<file path="src/rtl/enable_gen_if.sv">
// Control/strobe bundle between a burst controller and enable_gen.
// The master requests bursts; the slave (enable_gen) returns the strobe and status.
interface enable_gen_if #(
  parameter int DATA_WIDTH = 8
);
  logic                  start;
  logic                  abort;
  logic [DATA_WIDTH-1:0] period;
  logic [DATA_WIDTH-1:0] pulses;
  logic                  en_out;
  logic                  busy;
  logic                  done;

  modport master (
    output start, abort, period, pulses,
    input  en_out, busy, done
  );

  modport slave (
    input  start, abort, period, pulses,
    output en_out, busy, done
  );
endinterface

</file>
<file path="src/rtl/enable_gen.sv">
// Programmable enable-strobe generator: emits a burst of single-cycle pulses at a
// programmed spacing (or continuously) for a downstream counter's enable input.
module enable_gen #(
  parameter int DATA_WIDTH = 8
) (
  input  logic         clk,
  input  logic         rst,
  enable_gen_if.slave  bus
);

  localparam logic [DATA_WIDTH-1:0] ONE = {{(DATA_WIDTH-1){1'b0}}, 1'b1};

  typedef enum logic [0:0] {
    ST_IDLE = 1'b0,
    ST_RUN  = 1'b1
  } state_t;

  state_t                state_q, state_d;
  logic [DATA_WIDTH-1:0] per_q, per_d;
  logic [DATA_WIDTH-1:0] rem_q, rem_d;
  logic [DATA_WIDTH-1:0] ph_q, ph_d;
  logic                  en_out_q, en_out_d;
  logic                  busy_q, busy_d;
  logic                  done_q, done_d;

  logic                  pulse_now;
  logic                  last_pulse;
  logic [DATA_WIDTH-1:0] ph_inc;

  // The phase counter is zero exactly in the cycles that carry a pulse.
  assign pulse_now  = (ph_q == '0);
  assign last_pulse = pulse_now && (rem_q == ONE);
  assign ph_inc     = (ph_q == (per_q - ONE)) ? '0 : (ph_q + ONE);

  always_ff @(posedge clk or posedge rst) begin
    if (rst) begin
      state_q  <= ST_IDLE;
      per_q    <= '0;
      rem_q    <= '0;
      ph_q     <= '0;
      en_out_q <= 1'b0;
      busy_q   <= 1'b0;
      done_q   <= 1'b0;
    end else begin
      state_q  <= state_d;
      per_q    <= per_d;
      rem_q    <= rem_d;
      ph_q     <= ph_d;
      en_out_q <= en_out_d;
      busy_q   <= busy_d;
      done_q   <= done_d;
    end
  end

  always_comb begin
    state_d  = state_q;
    per_d    = per_q;
    rem_d    = rem_q;
    ph_d     = ph_q;
    en_out_d = 1'b0;
    busy_d   = 1'b0;
    done_d   = 1'b0;

    case (state_q)
      ST_IDLE: begin
        if (bus.start && !bus.abort) begin
          state_d  = ST_RUN;
          per_d    = (bus.period == '0) ? ONE : bus.period;
          rem_d    = bus.pulses;
          ph_d     = '0;
          en_out_d = 1'b1;
          busy_d   = 1'b1;
        end
      end

      ST_RUN: begin
        if (bus.abort) begin
          // Abort wins even over a final pulse in this cycle: no done.
          state_d = ST_IDLE;
          per_d   = '0;
          rem_d   = '0;
          ph_d    = '0;
        end else if (last_pulse) begin
          state_d = ST_IDLE;
          per_d   = '0;
          rem_d   = '0;
          ph_d    = '0;
          done_d  = 1'b1;
        end else begin
          // rem_q == 0 means continuous mode and is never decremented.
          if (pulse_now && (rem_q != '0)) begin
            rem_d = rem_q - ONE;
          end
          ph_d     = ph_inc;
          en_out_d = (ph_inc == '0);
          busy_d   = 1'b1;
        end
      end

      default: begin
        state_d = ST_IDLE;
      end
    endcase
  end

  assign bus.en_out = en_out_q;
  assign bus.busy   = busy_q;
  assign bus.done   = done_q;

endmodule

</file>
<file path="src/flat_wrapper.sv">
// flat-port wrapper written by rule: the top's interface ports become plain ports
module enable_gen_flat 
#(
  parameter int DATA_WIDTH = 8
)
  (clk, rst, bus_start, bus_abort, bus_period, bus_pulses, bus_en_out, bus_busy, bus_done);
  enable_gen_if #(.DATA_WIDTH(DATA_WIDTH)) bus_i ();
  input  logic clk;
  input  logic rst;
  input wire logic [$bits(bus_i.start)-1:0] bus_start;
  input wire logic [$bits(bus_i.abort)-1:0] bus_abort;
  input wire logic [$bits(bus_i.period)-1:0] bus_period;
  input wire logic [$bits(bus_i.pulses)-1:0] bus_pulses;
  output wire logic [$bits(bus_i.en_out)-1:0] bus_en_out;
  output wire logic [$bits(bus_i.busy)-1:0] bus_busy;
  output wire logic [$bits(bus_i.done)-1:0] bus_done;
  assign bus_i.start = bus_start;
  assign bus_i.abort = bus_abort;
  assign bus_i.period = bus_period;
  assign bus_i.pulses = bus_pulses;
  assign bus_en_out = bus_i.en_out;
  assign bus_busy = bus_i.busy;
  assign bus_done = bus_i.done;
  enable_gen #(.DATA_WIDTH(DATA_WIDTH)) u_core (.clk(clk), .rst(rst), .bus(bus_i));
endmodule
</file>
<file path="config.mk">
export PLATFORM = ihp-sg13g2
export DESIGN_NAME = enable_gen_flat
export DESIGN_NICKNAME = d
export VERILOG_FILES = /design/src/rtl/enable_gen_if.sv /design/src/rtl/enable_gen.sv /design/src/flat_wrapper.sv
export SDC_FILE = /design/constraint.sdc
export NUM_CORES = 1
export LEC_CHECK = 0
export ABC_AREA = 1
export ABC_CLOCK_PERIOD_IN_PS = 1250
export BUFFER_PORTS_ARGS = -buffer_cell sg13g2_buf_2
export CAP_MARGIN = 25
export CORE_MARGIN = 25
export CORE_UTILIZATION = 52
export DETAILED_ROUTE_END_ITERATION = 7
export GPL_TIMING_DRIVEN = 0
export PLACE_DENSITY = 0.75
export SYNTH_ARGS = -nofsm -noshare
export SYNTH_HDL_FRONTEND = slang
export SYNTH_SLANG_ARGS = --single-unit
</file>
<file path="constraint.sdc">
create_clock -name clk -period 1.25 [get_ports clk]
set_input_delay 0.125 -clock clk [delete_from_list [all_inputs] [get_ports clk]]
set_output_delay 0.125 -clock clk [all_outputs]
set_load 0.005 [all_outputs]
</file>
==> results.rst, run 1 <==
.. list-table::
   :header-rows: 1

   * - Metric
     - Value
   * - Unrepaired setup endpoints after global routing
     - true
   * - Vias
     - 1593
   * - Most common library cell in the layout ignoring fill and taps
     - sg13g2_nand2_1
   * - Core occupancy in the finished layout
     - 70.3%
   * - Startpoint type of the worst setup path
     - flop
   * - Crit-path max FO
     - 6
   * - Die width
     - 126 um
   * - Total die area
     - 16000 um2
   * - Net switching component of the power
     - 0.735 mW
   * - CTS clk-pin slew, worst paths
     - 0.05 ns
   * - Area delta synth->final
     - 26.3%
   * - Top-level port count
     - 23
   * - Layout filler cell count
     - 261
   * - Combinational cell fraction of total power
     - 32.9%
   * - N_diodes
     - 0
   * - Mapped cell area
     - 3030 um2
   * - Maxcap violations
     - 0
   * - H-tree depth reported by CTS
     - 2
   * - Kind of critical path
     - reg2reg
   * - Overall power
     - 2.73 mW
   * - Drt via density
     - 5.51
   * - Share of total power consumed by net switching
     - 27.0%
   * - Number of logic stages on the critical path including buffering
     - 9
   * - Commonest cells after routing, fill and taps aside
     - sg13g2_nand2_1, sg13g2_buf_1, sg13g2_inv_1, sg13g2_buf_2, sg13g2_o21ai_1
   * - Hold Fails Final Rpt
     - 0
   * - Biggest area consumer among synthesized cells
     - sg13g2_dfrbpq_1
   * - Worst Path Buf+Inv
     - 2
   * - Total area of multi-input combinational cells
     - 1570 um2
   * - Min-delay worst type
     - in2reg
   * - Highest clock rate
     - 743 MHz
   * - Post-synthesis sequential area ratio
     - 43.6%
   * - Wire length of the first global-routing pass
     - 9.86 mm
   * - Maximum clock path buffer count
     - 2
   * - DRT Wirelength
     - 5.96 mm
   * - Period Utilization, post-route
     - 108%
   * - Area inside the core boundary
     - 5450 um2
   * - GRT Residual Overflow
     - 0
   * - Slowest cell on the critical path
     - sg13g2_dfrbpq_2
   * - Netlist cell types
     - 25
   * - Clock buffers created by TritonCTS
     - 5
   * - Fraction of final layout cells with drive strength greater than 1
     - 27.3%
   * - Areal power density over the cells
     - 712 nW/um2
   * - Pin count of the biggest net entering global routing
     - 9
   * - Number of DRC markers in iteration 0
     - 105
   * - Avg WL per Cell
     - 20.6 um
   * - Worst Setup Slack, final
     - -0.0963 ns
   * - Sequential fraction of design power
     - 54.9%
   * - Clock Sink Count
     - 27
   * - Cells after synthesis
     - 221
   * - Master cell of the clock root buffer
     - sg13g2_buf_4
   * - Number of max-fanout violations in the final report
     - 0
   * - Synth Warn #
     - 1
   * - Post-synthesis register bit count
     - 27
   * - Normalized max-slew margin
     - 90.4%
   * - Cells along the critical path
     - nor4_2 -> nand4_1 -> nor4_2 -> nor2_2 -> nor2_2 -> buf_2 -> buf_8 -> nand3_1 -> o21ai_1
   * - Area share of the largest cell type after synthesis
     - 43.6%
   * - Failing checks
     - negative setup slack
   * - Post-detailed-route count of antenna-violating nets
     - 0
   * - Ranking of synthesized cells by area
     - sg13g2_dfrbpq_1, sg13g2_nand2_1, sg13g2_o21ai_1, sg13g2_xnor2_1, sg13g2_nand3_1
   * - Number of nets in the synthesized netlist
     - 241
   * - Final critical delay including setup and external delays
     - 1.35 ns
   * - Well-tap cell count
     - 0
   * - RePlAce Congestion
     - 0.462
   * - Leakage power total
     - 126 nW
   * - Area taken by flip-flops and latches
     - 1330 um2
   * - Number of hold-repair buffers added at the cts stage
     - 0
   * - Result of the run
     - complete, but fails checks
   * - Worst ir drop on vdd
     - 12.5 mV
   * - Final number of max-transition violations
     - 0
   * - Worst-case reg-to-reg path depth
     - 9
   * - Number of global-route vias before repair
     - 1685
   * - Final-report setup violation count
     - 22
   * - Initial standard-cell utilization of the core
     - 55.7%
   * - DR DRC count
     - 0
   * - Die boundary height
     - 126 um
   * - Fin nets
     - 310
   * - Clock tree from TritonCTS
     - built
   * - Internal power
     - 1.99 mW
   * - Hold Path Cell Cnt
     - 3
   * - Buffers added on ports
     - 22
   * - Crit path largest cell delay
     - 0.19 ns
   * - Clk network pwr share
     - 12.3%
   * - Number of cell rows
     - 19
   * - HPWL reported at the end of detailed placement
     - 4.24 mm
   * - Post-synthesis average cell area
     - 13.7 um2
   * - Data arrival at the endpoint of the critical path
     - 1.41 ns
   * - Sort of element at the end of the critical path
     - flop
   * - Skew-Pair Late Insertion Delay
     - 0.20 ns
   * - Number of optimization iterations in the first detailed-route pass
     - 4
   * - Required time at the endpoint of the critical path
     - 1.32 ns
   * - Initial antenna violation count
     - 0
   * - Top cell family by delay on the critical path
     - simple AND/OR/NAND/NOR gates
   * - Overall track demand over capacity in global routing
     - 5.42%
   * - Measured slew at the worst slew-check pin
     - 0.241 ns
   * - Worst clock skew on the final layout
     - 0.00861 ns
==> layout make-up <==
type,instances,area share (%)
inverters,30,4.45
repair buffers,62,16.7
clock inverters,1,0.142
multi-input cells,161,40.9
plain buffers,3,1.04
flip-flops and latches,27,34.8
clock buffers,5,1.90
==> metrics by stage <==
step                setup slack, ns  area (um2)  hold WS (ns)  instances  TNS [ns]
finish                      -0.0963        3830        0.0979        289     -1.31
global route                 -0.221        3830        0.0850        289     -4.12
CTS                          -0.202        3760        0.0909        289     -2.97
detailed placement           -0.632        3300         0.289        253     -7.97
global placement             -0.312        3230         0.282        243     -4.53
floorplan                    0.0127        3030         0.231        221         0
==> worst paths after layout <==
| check | slack, ns | from | end |
|---|---|---|---|
| worst max-delay path | -0.1 | u_core.ph_q[4] | u_core.per_q[0] |
| min in group asynchronous | 0.34 | rst | u_core.ph_q[7] |
| worst min-delay path | 0.1 | bus_period[5] | u_core.per_q[5] |
| worst min register to register | 0.30 | u_core.rem_q[4] | u_core.rem_q[4] |
| worst max register to register | -0.1 | u_core.ph_q[4] | u_core.per_q[0] |
| max in group asynchronous | 0.50 | rst | u_core.bus.en_out |
==> cells by family (layout without fill, tap and decap cells) <==
family,count (synthesis),count (layout),share of synthesized area (%)
XOR/XNOR,16,16,7.66
flip-flops,27,27,43.6
buffers and inverters,33,101,6.52
AND/OR/NAND/NOR,104,104,29.2
AO/OA/AOI/OAI,41,41,13.0
==> power groups by stage <==
stage               combinational (mW)  sequential [mW]  clock (mW)
finish                           0.896             1.50       0.334
global route                     0.999             1.51       0.377
CTS                              0.820             1.49       0.345
detailed placement               0.647             1.50           0
global placement                 0.622             1.50           0
floorplan                        0.506             1.48           0
==> flip-flops by register name, summed over array words and instances (netlist names) <==
name / flops
u_core.ph_q: 8
u_core.bus.done: 1
u_core.bus.busy: 1
u_core.rem_q: 8
u_core.per_q: 8
u_core.bus.en_out: 1
==> repair_timing <==
item | in CTS | in global routing
setup buffers | 33 | 6
gates resized for setup | 30 | 15
pin swaps | 20 | 10
endpoints found under the setup margin | 25 | 27
cloned | 0 | 0
==> synthesized netlist by cell type, drive strengths merged <==
cell type,number
nor4,3
o21ai,26
nand4,2
nor2b,1
dfrbpq,27
xnor2,15
nand2b,7
nand3,17
a22oi,10
buf,3
nand3b,1
a21o,1
xor2,1
inv,30
nor3,1
nor2,23
a21oi,4
nand2,48
and2,1
==> metal layers <==
| layer | up-vias | routed length, um | track usage [%] |
|---|---|---|---|
| Metal2 | 678 | 3370 | 13.9 |
| Metal4 | 5 | 184 | 0.0875 |
| Metal3 | 28 | 2390 | 8.33 |
| Metal5 | - | 8 | 0 |
| Metal1 | 882 | - | - |
==> worst reg2reg max path: stages (launching register included) <==
cell and delay [ns]:
sg13g2_dfrbpq_2 0.19, sg13g2_nor4_2 0.17, sg13g2_nand4_1 0.18, sg13g2_nor4_2 0.17, sg13g2_nor2_2 0.07, sg13g2_nor2_2 0.11, sg13g2_buf_2 0.12, sg13g2_buf_8 0.08
sg13g2_nand3_1 0.07, sg13g2_o21ai_1 0.06
Note: power is estimated with default switching activity, not from simulation.
==> inputs of run 2 (changes only) <==
--- a/config.mk
+++ b/config.mk
@@ -13,6 +13,7 @@
 export CORE_UTILIZATION = 52
 export DETAILED_ROUTE_END_ITERATION = 7
 export GPL_TIMING_DRIVEN = 0
+export HOLD_SLACK_MARGIN = 0.12
 export PLACE_DENSITY = 0.75
 export SYNTH_ARGS = -nofsm -noshare
 export SYNTH_HDL_FRONTEND = slang
==> results.rst, run 2 (synthesized netlist as in run 1, its figures left out) <==
.. list-table::
   :header-rows: 1

   * - Metric
     - Value
   * - Areal power density over the cells
     - 695 nW/um2 (-2.4%)
   * - Overall track demand over capacity in global routing
     - 5.87% (+0.45 points)
   * - Failing checks
     - negative setup slack
   * - Pin count of the biggest net entering global routing
     - 9 (unchanged)
   * - Maxcap violations
     - 0 (unchanged)
   * - Hold Worst Slack
     - 0.134 ns (+0.0360 ns)
   * - Result of the run
     - complete, but fails checks
   * - Master cell of the clock root buffer
     - sg13g2_buf_4
   * - Summed area of non-filler cells in the final layout
     - 3930 um2 (+2.6%)
   * - Clock Sink Count
     - 27 (unchanged)
   * - Sort of element at the end of the critical path
     - flop
   * - Wl on Metal2
     - 3.49 mm (+3.6%)
   * - Final critical delay including setup and external delays
     - 1.43 ns (+0.0836 ns)
   * - Post-layout instance count excluding filler cells
     - 297 (+2.8%)
   * - Final number of max-transition violations
     - 0 (unchanged)
   * - Clock buffers created by TritonCTS
     - 5 (unchanged)
   * - Number of max-fanout violations in the final report
     - 0 (unchanged)
   * - HPWL reported at the end of detailed placement
     - 4.24 mm (unchanged)
   * - Fraction of final layout cells with drive strength greater than 1
     - 25.6% (-1.7 points)
   * - Post-detailed-route count of antenna-violating nets
     - 0 (unchanged)
   * - Fin nets
     - 318 (+2.6%)
   * - Most common library cell in the layout ignoring fill and taps
     - sg13g2_nand2_1
   * - Startpoint type of the worst setup path
     - flop
   * - Unrepaired setup endpoints after global routing
     - true
   * - Area delta synth->final
     - 29.5%
   * - Leakage power total
     - 122 nW (-2.6%)
   * - Wire length of the first global-routing pass
     - 10.6 mm (+7.7%)
   * - Routed Metal4 length
     - 470 um (+160%)
   * - Total Neg Setup Slack
     - -2.69 ns (-1.38 ns)
   * - Die boundary height
     - 126 um (unchanged)
   * - Layout filler cell count
     - 250 (-4.2%)
   * - Avg WL per Cell
     - 22.0 um (+6.8%)
   * - Worst clock skew on the final layout
     - 0.00686 ns (-0.00175 ns)
   * - Maximum clock path buffer count
     - 2 (unchanged)
   * - Buffers added on ports
     - 22 (unchanged)
   * - Number of cell rows
     - 19 (unchanged)
   * - RePlAce Congestion
     - 0.462 (unchanged)
   * - Highest clock rate
     - 699 MHz (-5.8%)
   * - Commonest cells after routing, fill and taps aside
     - sg13g2_nand2_1, sg13g2_buf_1, sg13g2_buf_2
   * - Area inside the core boundary
     - 5450 um2 (unchanged)
   * - Skew-Pair Late Insertion Delay
     - 0.20 ns (about the same)
   * - Worst ir drop on vdd
     - 7.33 mV (-41%)
   * - Top-level port count
     - 23 (unchanged)
   * - Metal3 wirelength from detailed routing
     - 2.58 mm (+7.6%)
   * - CTS clk-pin slew, worst paths
     - 0.05 ns (about the same)
   * - Required time at the endpoint of the critical path
     - 1.32 ns (about the same)
   * - Drt via density
     - 5.74 (+4.2%)
   * - Pre-CTS worst setup slack
     - -0.632 ns (unchanged)
   * - Number of global-route vias before repair
     - 1765 (+4.7%)
   * - Number of DRC markers in iteration 0
     - 178 (+70%)
   * - DR DRC count
     - 0 (unchanged)
   * - Min-delay worst type
     - in2reg
   * - Hold Fails Final Rpt
     - 0 (unchanged)
   * - Number of optimization iterations in the first detailed-route pass
     - 4 (unchanged)
   * - DRT Wirelength
     - 6.54 mm (+9.8%)
   * - Kind of critical path
     - reg2reg
   * - Crit-path max FO
     - 6 (unchanged)
   * - Measured slew at the worst slew-check pin
     - 0.244 ns (+0.00295 ns)
   * - H-tree depth reported by CTS
     - 2 (unchanged)
   * - Data arrival at the endpoint of the critical path
     - 1.50 ns (+0.09 ns)
   * - Initial standard-cell utilization of the core
     - 55.7% (unchanged)
   * - Instance area at placement
     - 3300 um2 (unchanged)
   * - Total die area
     - 16000 um2 (unchanged)
   * - Die width
     - 126 um (unchanged)
   * - Clock tree from TritonCTS
     - built
   * - Well-tap cell count
     - 0 (unchanged)
   * - GRT Residual Overflow
     - 0 (unchanged)
   * - Largest registers ranked by flip-flop count
     - u_core.per_q x8, u_core.ph_q x8, u_core.rem_q x8
   * - Number of cells after detailed placement
     - 253 (unchanged)
   * - Vias
     - 1706 (+7.1%)
   * - Period Utilization, post-route
     - 114% (+6.7 points)
   * - Initial antenna violation count
     - 0 (unchanged)
   * - N_diodes
     - 0 (unchanged)
   * - Normalized max-slew margin
     - 90.3% (-0.12 points)
   * - Final-report setup violation count
     - 24 (+9.1%)
   * - Worst Setup Slack, final
     - -0.180 ns (-0.0836 ns)
run 2: changes by cell type in the layout (fill, tap and decap cells not counted), sizes merged:
cell | previous run | this run
dlygate4sd3 | 0 | 7
buf | 70 | 71
run 2: report_power, final:
group          switching (mW)  internal, mW  total, mW
combinational           0.471         0.431      0.902
clock                   0.185         0.151      0.336
sequential             0.0856          1.41       1.49
run 2: worst paths after layout:
path                                  from  slack, ns              end  depth (start not counted)
max                         u_core.ph_q[4]      -0.18  u_core.per_q[0]                         10
min                          bus_period[1]       0.13  u_core.per_q[1]                          3
max reg2reg                 u_core.ph_q[4]      -0.18  u_core.per_q[0]                         10
min reg2reg                u_core.rem_q[4]       0.30  u_core.rem_q[4]                          2
max in group asynchronous              rst       0.51  u_core.rem_q[6]                          4
min in group asynchronous              rst       0.34   u_core.ph_q[7]                          3
run 2: through the flow:
| step | power (mW) | util, % |
|---|---|---|
| 6_report | 2.73 | 72.1 |
| 5_1_grt | 2.89 | 72.1 |
| 4_1_cts | 2.67 | 71.1 |
| 3_5_place_dp | 2.15 | 60.7 |
| 3_3_place_gp | 2.12 | 59.3 |
| 2_1_floorplan | 1.99 | - |
run 2: worst max-delay path: stages, from the launching register on:
cell and delay [ns]:
sg13g2_dfrbpq_2 0.19, sg13g2_nor4_2 0.17, sg13g2_nand4_1 0.19, sg13g2_nor4_2 0.15, sg13g2_buf_1 0.11, sg13g2_nor2_2 0.04
sg13g2_nor2_2 0.10, sg13g2_buf_2 0.12, sg13g2_buf_8 0.08, sg13g2_nand3_1 0.07, sg13g2_o21ai_1 0.06
run 2: cell type report:
cell class / instances / area (um2) / area share [%]
Inverter: 30 / 171 / 4.34
Timing Repair Buffer: 70 / 746 / 19.0
Buffer: 3 / 39.9 / 1.02
Clock inverter: 1 / 5.44 / 0.139
Sequential cell: 27 / 1330 / 34.0
Clock buffer: 5 / 72.6 / 1.85
Multi-Input combinational cell: 161 / 1560 / 39.7
run 2: timing repair:
action                                  4_1_cts  5_1_grt
pin swaps                                    20       12
setup buffers                                33        8
gates cloned                                  0        0
hold endpoints to repair                      7        0
endpoints found under the setup margin       25       27
resized for setup                            30       11
hold buffers                                  7        0
run 2: per-layer routing:
layer / part of all wire (%) / up-vias / track usage, %
Metal3: 39 / 65 / 8.81
Metal5: 0 / - / 0
Metal1: - / 896 / -
Metal4: 7.2 / 0 / 0.321
Metal2: 53 / 745 / 15.1
==> inputs of run 3 (changes only) <==
--- a/config.mk
+++ b/config.mk
@@ -18,3 +18,4 @@
 export SYNTH_ARGS = -nofsm -noshare
 export SYNTH_HDL_FRONTEND = slang
 export SYNTH_SLANG_ARGS = --single-unit
+export TNS_END_PERCENT = 20
==> results.rst, run 3 (synthesized netlist as in run 1, its figures left out) <==
.. list-table::
   :header-rows: 1

   * - Metric
     - Value
   * - Die width
     - 126 um (unchanged)
   * - Startpoint type of the worst setup path
     - flop
   * - Hold Path Cell Cnt
     - 3 (unchanged)
   * - Worst ir drop on vdd
     - 7.34 mV (+0.20%)
   * - Vias
     - 1644 (-3.6%)
   * - Result of the run
     - complete, but fails checks
   * - Total die area
     - 16000 um2 (unchanged)
   * - Beginning of the worst hold path
     - bus_period[1]
   * - Pre-CTS worst setup slack
     - -0.632 ns (unchanged)
   * - Maximum clock path buffer count
     - 2 (unchanged)
   * - DR DRC count
     - 0 (unchanged)
   * - GRT Residual Overflow
     - 0 (unchanged)
   * - Worst Setup Slack, final
     - -0.133 ns (+0.0470 ns)
   * - Drt via density
     - 5.75 (about the same)
   * - Required time at the endpoint of the critical path
     - 1.32 ns (about the same)
   * - Well-tap cell count
     - 0 (unchanged)
   * - Largest registers ranked by flip-flop count
     - u_core.per_q x8, u_core.ph_q x8, u_core.rem_q x8
   * - Measured slew at the worst slew-check pin
     - 0.237 ns (-0.00675 ns)
   * - Area inside the core boundary
     - 5450 um2 (unchanged)
   * - Initial antenna violation count
     - 0 (unchanged)
   * - Area delta synth->final
     - 26.6%
   * - Final-report setup violation count
     - 25 (+4.2%)
   * - Normalized max-slew margin
     - 90.5% (+0.27 points)
   * - Layout filler cell count
     - 266 (+6.4%)
   * - Overall track demand over capacity in global routing
     - 5.58% (-0.29 points)
   * - Number of optimization iterations in the first detailed-route pass
     - 4 (unchanged)
   * - Slowest cell on the critical path
     - sg13g2_dfrbpq_2
   * - Total area of multi-input combinational cells
     - 1560 um2 (-0.12%)
   * - CTS clk-pin slew, worst paths
     - 0.05 ns (about the same)
   * - Fraction of final layout cells with drive strength greater than 1
     - 25.9% (+0.28 points)
   * - Clock tree from TritonCTS
     - built
   * - Final critical delay including setup and external delays
     - 1.38 ns (-0.0470 ns)
   * - Hold Worst Slack
     - 0.129 ns (-0.00449 ns)
   * - Clock buffers created by TritonCTS
     - 5 (unchanged)
   * - Most common library cell in the layout ignoring fill and taps
     - sg13g2_nand2_1
   * - Failing checks
     - negative setup slack
   * - Critical register-to-register path endpoint
     - u_core.bus.en_out
   * - Highest clock rate
     - 723 MHz (+3.4%)
   * - Clock Sink Count
     - 27 (unchanged)
   * - Pin count of the biggest net entering global routing
     - 9 (unchanged)
   * - H-tree depth reported by CTS
     - 2 (unchanged)
   * - Crit path largest cell delay
     - 0.20 ns (about the same)
   * - DRT Wirelength
     - 6.18 mm (-5.6%)
   * - Master cell of the clock root buffer
     - sg13g2_buf_4
   * - HPWL reported at the end of detailed placement
     - 4.24 mm (unchanged)
   * - Top-level port count
     - 23 (unchanged)
   * - Overall power
     - 2.68 mW (-2.0%)
   * - N_diodes
     - 0 (unchanged)
   * - Crit-path max FO
     - 4 (-2)
   * - Number of cell rows
     - 19 (unchanged)
   * - Commonest cells after routing, fill and taps aside
     - sg13g2_nand2_1, sg13g2_buf_2, sg13g2_inv_1
   * - Kind of critical path
     - reg2reg
   * - Source of the worst register-to-register timing path
     - u_core.per_q[1]
   * - Routed Metal4 length
     - 229 um (-51%)
   * - Worst clock skew on the final layout
     - 0.0102 ns (+0.00335 ns)
   * - RePlAce Congestion
     - 0.462 (unchanged)
   * - Avg WL per Cell
     - 21.6 um (-1.9%)
   * - Wl on Metal2
     - 3.41 mm (-2.5%)
   * - Number of max-fanout violations in the final report
     - 0 (unchanged)
   * - Hold Fails Final Rpt
     - 0 (unchanged)
   * - Maxcap violations
     - 0 (unchanged)
   * - Cells along the critical path
     - nor2_2 -> nand3_1 -> nor2_2 -> nand3_1 -> nand2_1 -> nor2_2 -> nor2_2 -> nand2_2 -> nand2_2 -> nand2_2 -> nor2_2 -> nand2_2 -> nand2_2
   * - Worst-case reg-to-reg path depth
     - 13 (+3)
   * - Initial standard-cell utilization of the core
     - 55.7% (unchanged)
   * - Top cell family by delay on the critical path
     - simple AND/OR/NAND/NOR gates
   * - Skew-Pair Late Insertion Delay
     - 0.20 ns (about the same)
   * - Unrepaired setup endpoints after global routing
     - true
   * - Number of global-route vias before repair
     - 1693 (-4.1%)
   * - Metal3 wirelength from detailed routing
     - 2.54 mm (-1.4%)
   * - Fin nets
     - 307 (-3.5%)
   * - Post-detailed-route count of antenna-violating nets
     - 0 (unchanged)
   * - Leakage power total
     - 125 nW (+2.1%)
   * - Sort of element at the end of the critical path
     - flop
   * - Min-delay worst type
     - in2reg
   * - Wire length of the first global-routing pass
     - 10.1 mm (-4.9%)
   * - Areal power density over the cells
     - 697 nW/um2 (+0.22%)
   * - Worst reg2reg setup slack
     - -0.13 ns (+0.05 ns)
   * - Die boundary height
     - 126 um (unchanged)
   * - Number of DRC markers in iteration 0
     - 120 (-33%)
   * - Buffers added on ports
     - 22 (unchanged)
   * - Endpoint of the worst hold-timing path
     - u_core.per_q[1]
   * - Area taken by flip-flops and latches
     - 1330 um2 (unchanged)
   * - Data arrival at the endpoint of the critical path
     - 1.46 ns (-0.04 ns)
   * - Worst Path Buf+Inv
     - 0 (-3)
   * - Period Utilization, post-route
     - 111% (-3.8 points)
   * - Final number of max-transition violations
     - 0 (unchanged)
==> run 3: cell count changes in the layout (fill, tap and decap cells not counted) <==
cell	previous run	this run
sg13g2_buf_8	5	6
sg13g2_a21oi_1	2	3
sg13g2_buf_1	29	19
sg13g2_nand2_2	8	9
sg13g2_inv_1	27	28
sg13g2_buf_2	28	29
sg13g2_nand2_1	40	39
sg13g2_inv_2	4	3
sg13g2_buf_4	8	5
sg13g2_a21oi_2	2	1
==> run 3: layout make-up <==
cell class                 instances  share of cell area [%]
timing repair buffer              59                    17.2
clock inverter                     1                   0.142
buffer                             3                    1.04
sequential                        27                    34.7
inverter                          30                    4.40
multi-input combinational        161                    40.5
clock buffer                       5                    1.89
==> run 3: metrics by stage <==
step	instance area, um2	TNS, ns	instances	utilization (%)
final	3840	-2.09	286	70.5
after global routing	3840	-4.88	286	70.5
after CTS	3770	-3.46	286	69.3
after detailed placement	3300	-7.97	253	60.7
after global placement	3230	-4.53	243	59.3
after floorplan	3030	0	221	-
==> run 3: power breakdown <==
part | internal [mW] | switching [mW] | total [mW]
registers | 1.41 | 0.0859 | 1.49
clock network | 0.151 | 0.191 | 0.342
logic | 0.394 | 0.448 | 0.842
total | 1.95 | 0.725 | 2.68
==> run 3: worst reg2reg max path: stages (launching register included) <==
cell and delay, ns:
sg13g2_dfrbpq_2 0.20, sg13g2_nor2_2 0.09, sg13g2_nand3_1 0.19, sg13g2_nor2_2 0.12
sg13g2_nand3_1 0.11, sg13g2_nand2_1 0.06, sg13g2_nor2_2 0.04, sg13g2_nor2_2 0.10
sg13g2_nand2_2 0.11, sg13g2_nand2_2 0.06, sg13g2_nand2_2 0.05, sg13g2_nor2_2 0.06
sg13g2_nand2_2 0.05, sg13g2_nand2_2 0.03
==> run 3: timing repair <==
item,4_1_cts,5_1_grt
endpoints found under the setup margin,25,27
pin swaps,17,13
hold buffers,7,0
hold endpoints to repair,7,0
setup buffers,22,9
gates resized for setup,24,16
==> run 3: worst max-delay path by stage <==
stage	cells after the start	slack [ns]	endpoint	from
floorplan	8	0.01	u_core.per_q[0]	u_core.ph_q[4]
global placement	8	-0.31	u_core.rem_q[4]	u_core.ph_q[4]
detailed placement	13	-0.63	u_core.rem_q[3]	u_core.bus.busy
CTS	9	-0.20	u_core.per_q[0]	u_core.ph_q[5]
global route	13	-0.26	u_core.bus.en_out	u_core.per_q[1]
finish	13	-0.13	u_core.bus.en_out	u_core.per_q[1]
==> run 3: routing by layer <==
layer / track usage [%] / vias to the layer above / share of wire [%]
Metal5: 0 / - / 0
Metal4: 0.204 / 0 / 3.7
Metal3: 8.45 / 35 / 41
Metal2: 14.4 / 734 / 55
Metal1: - / 875 / -
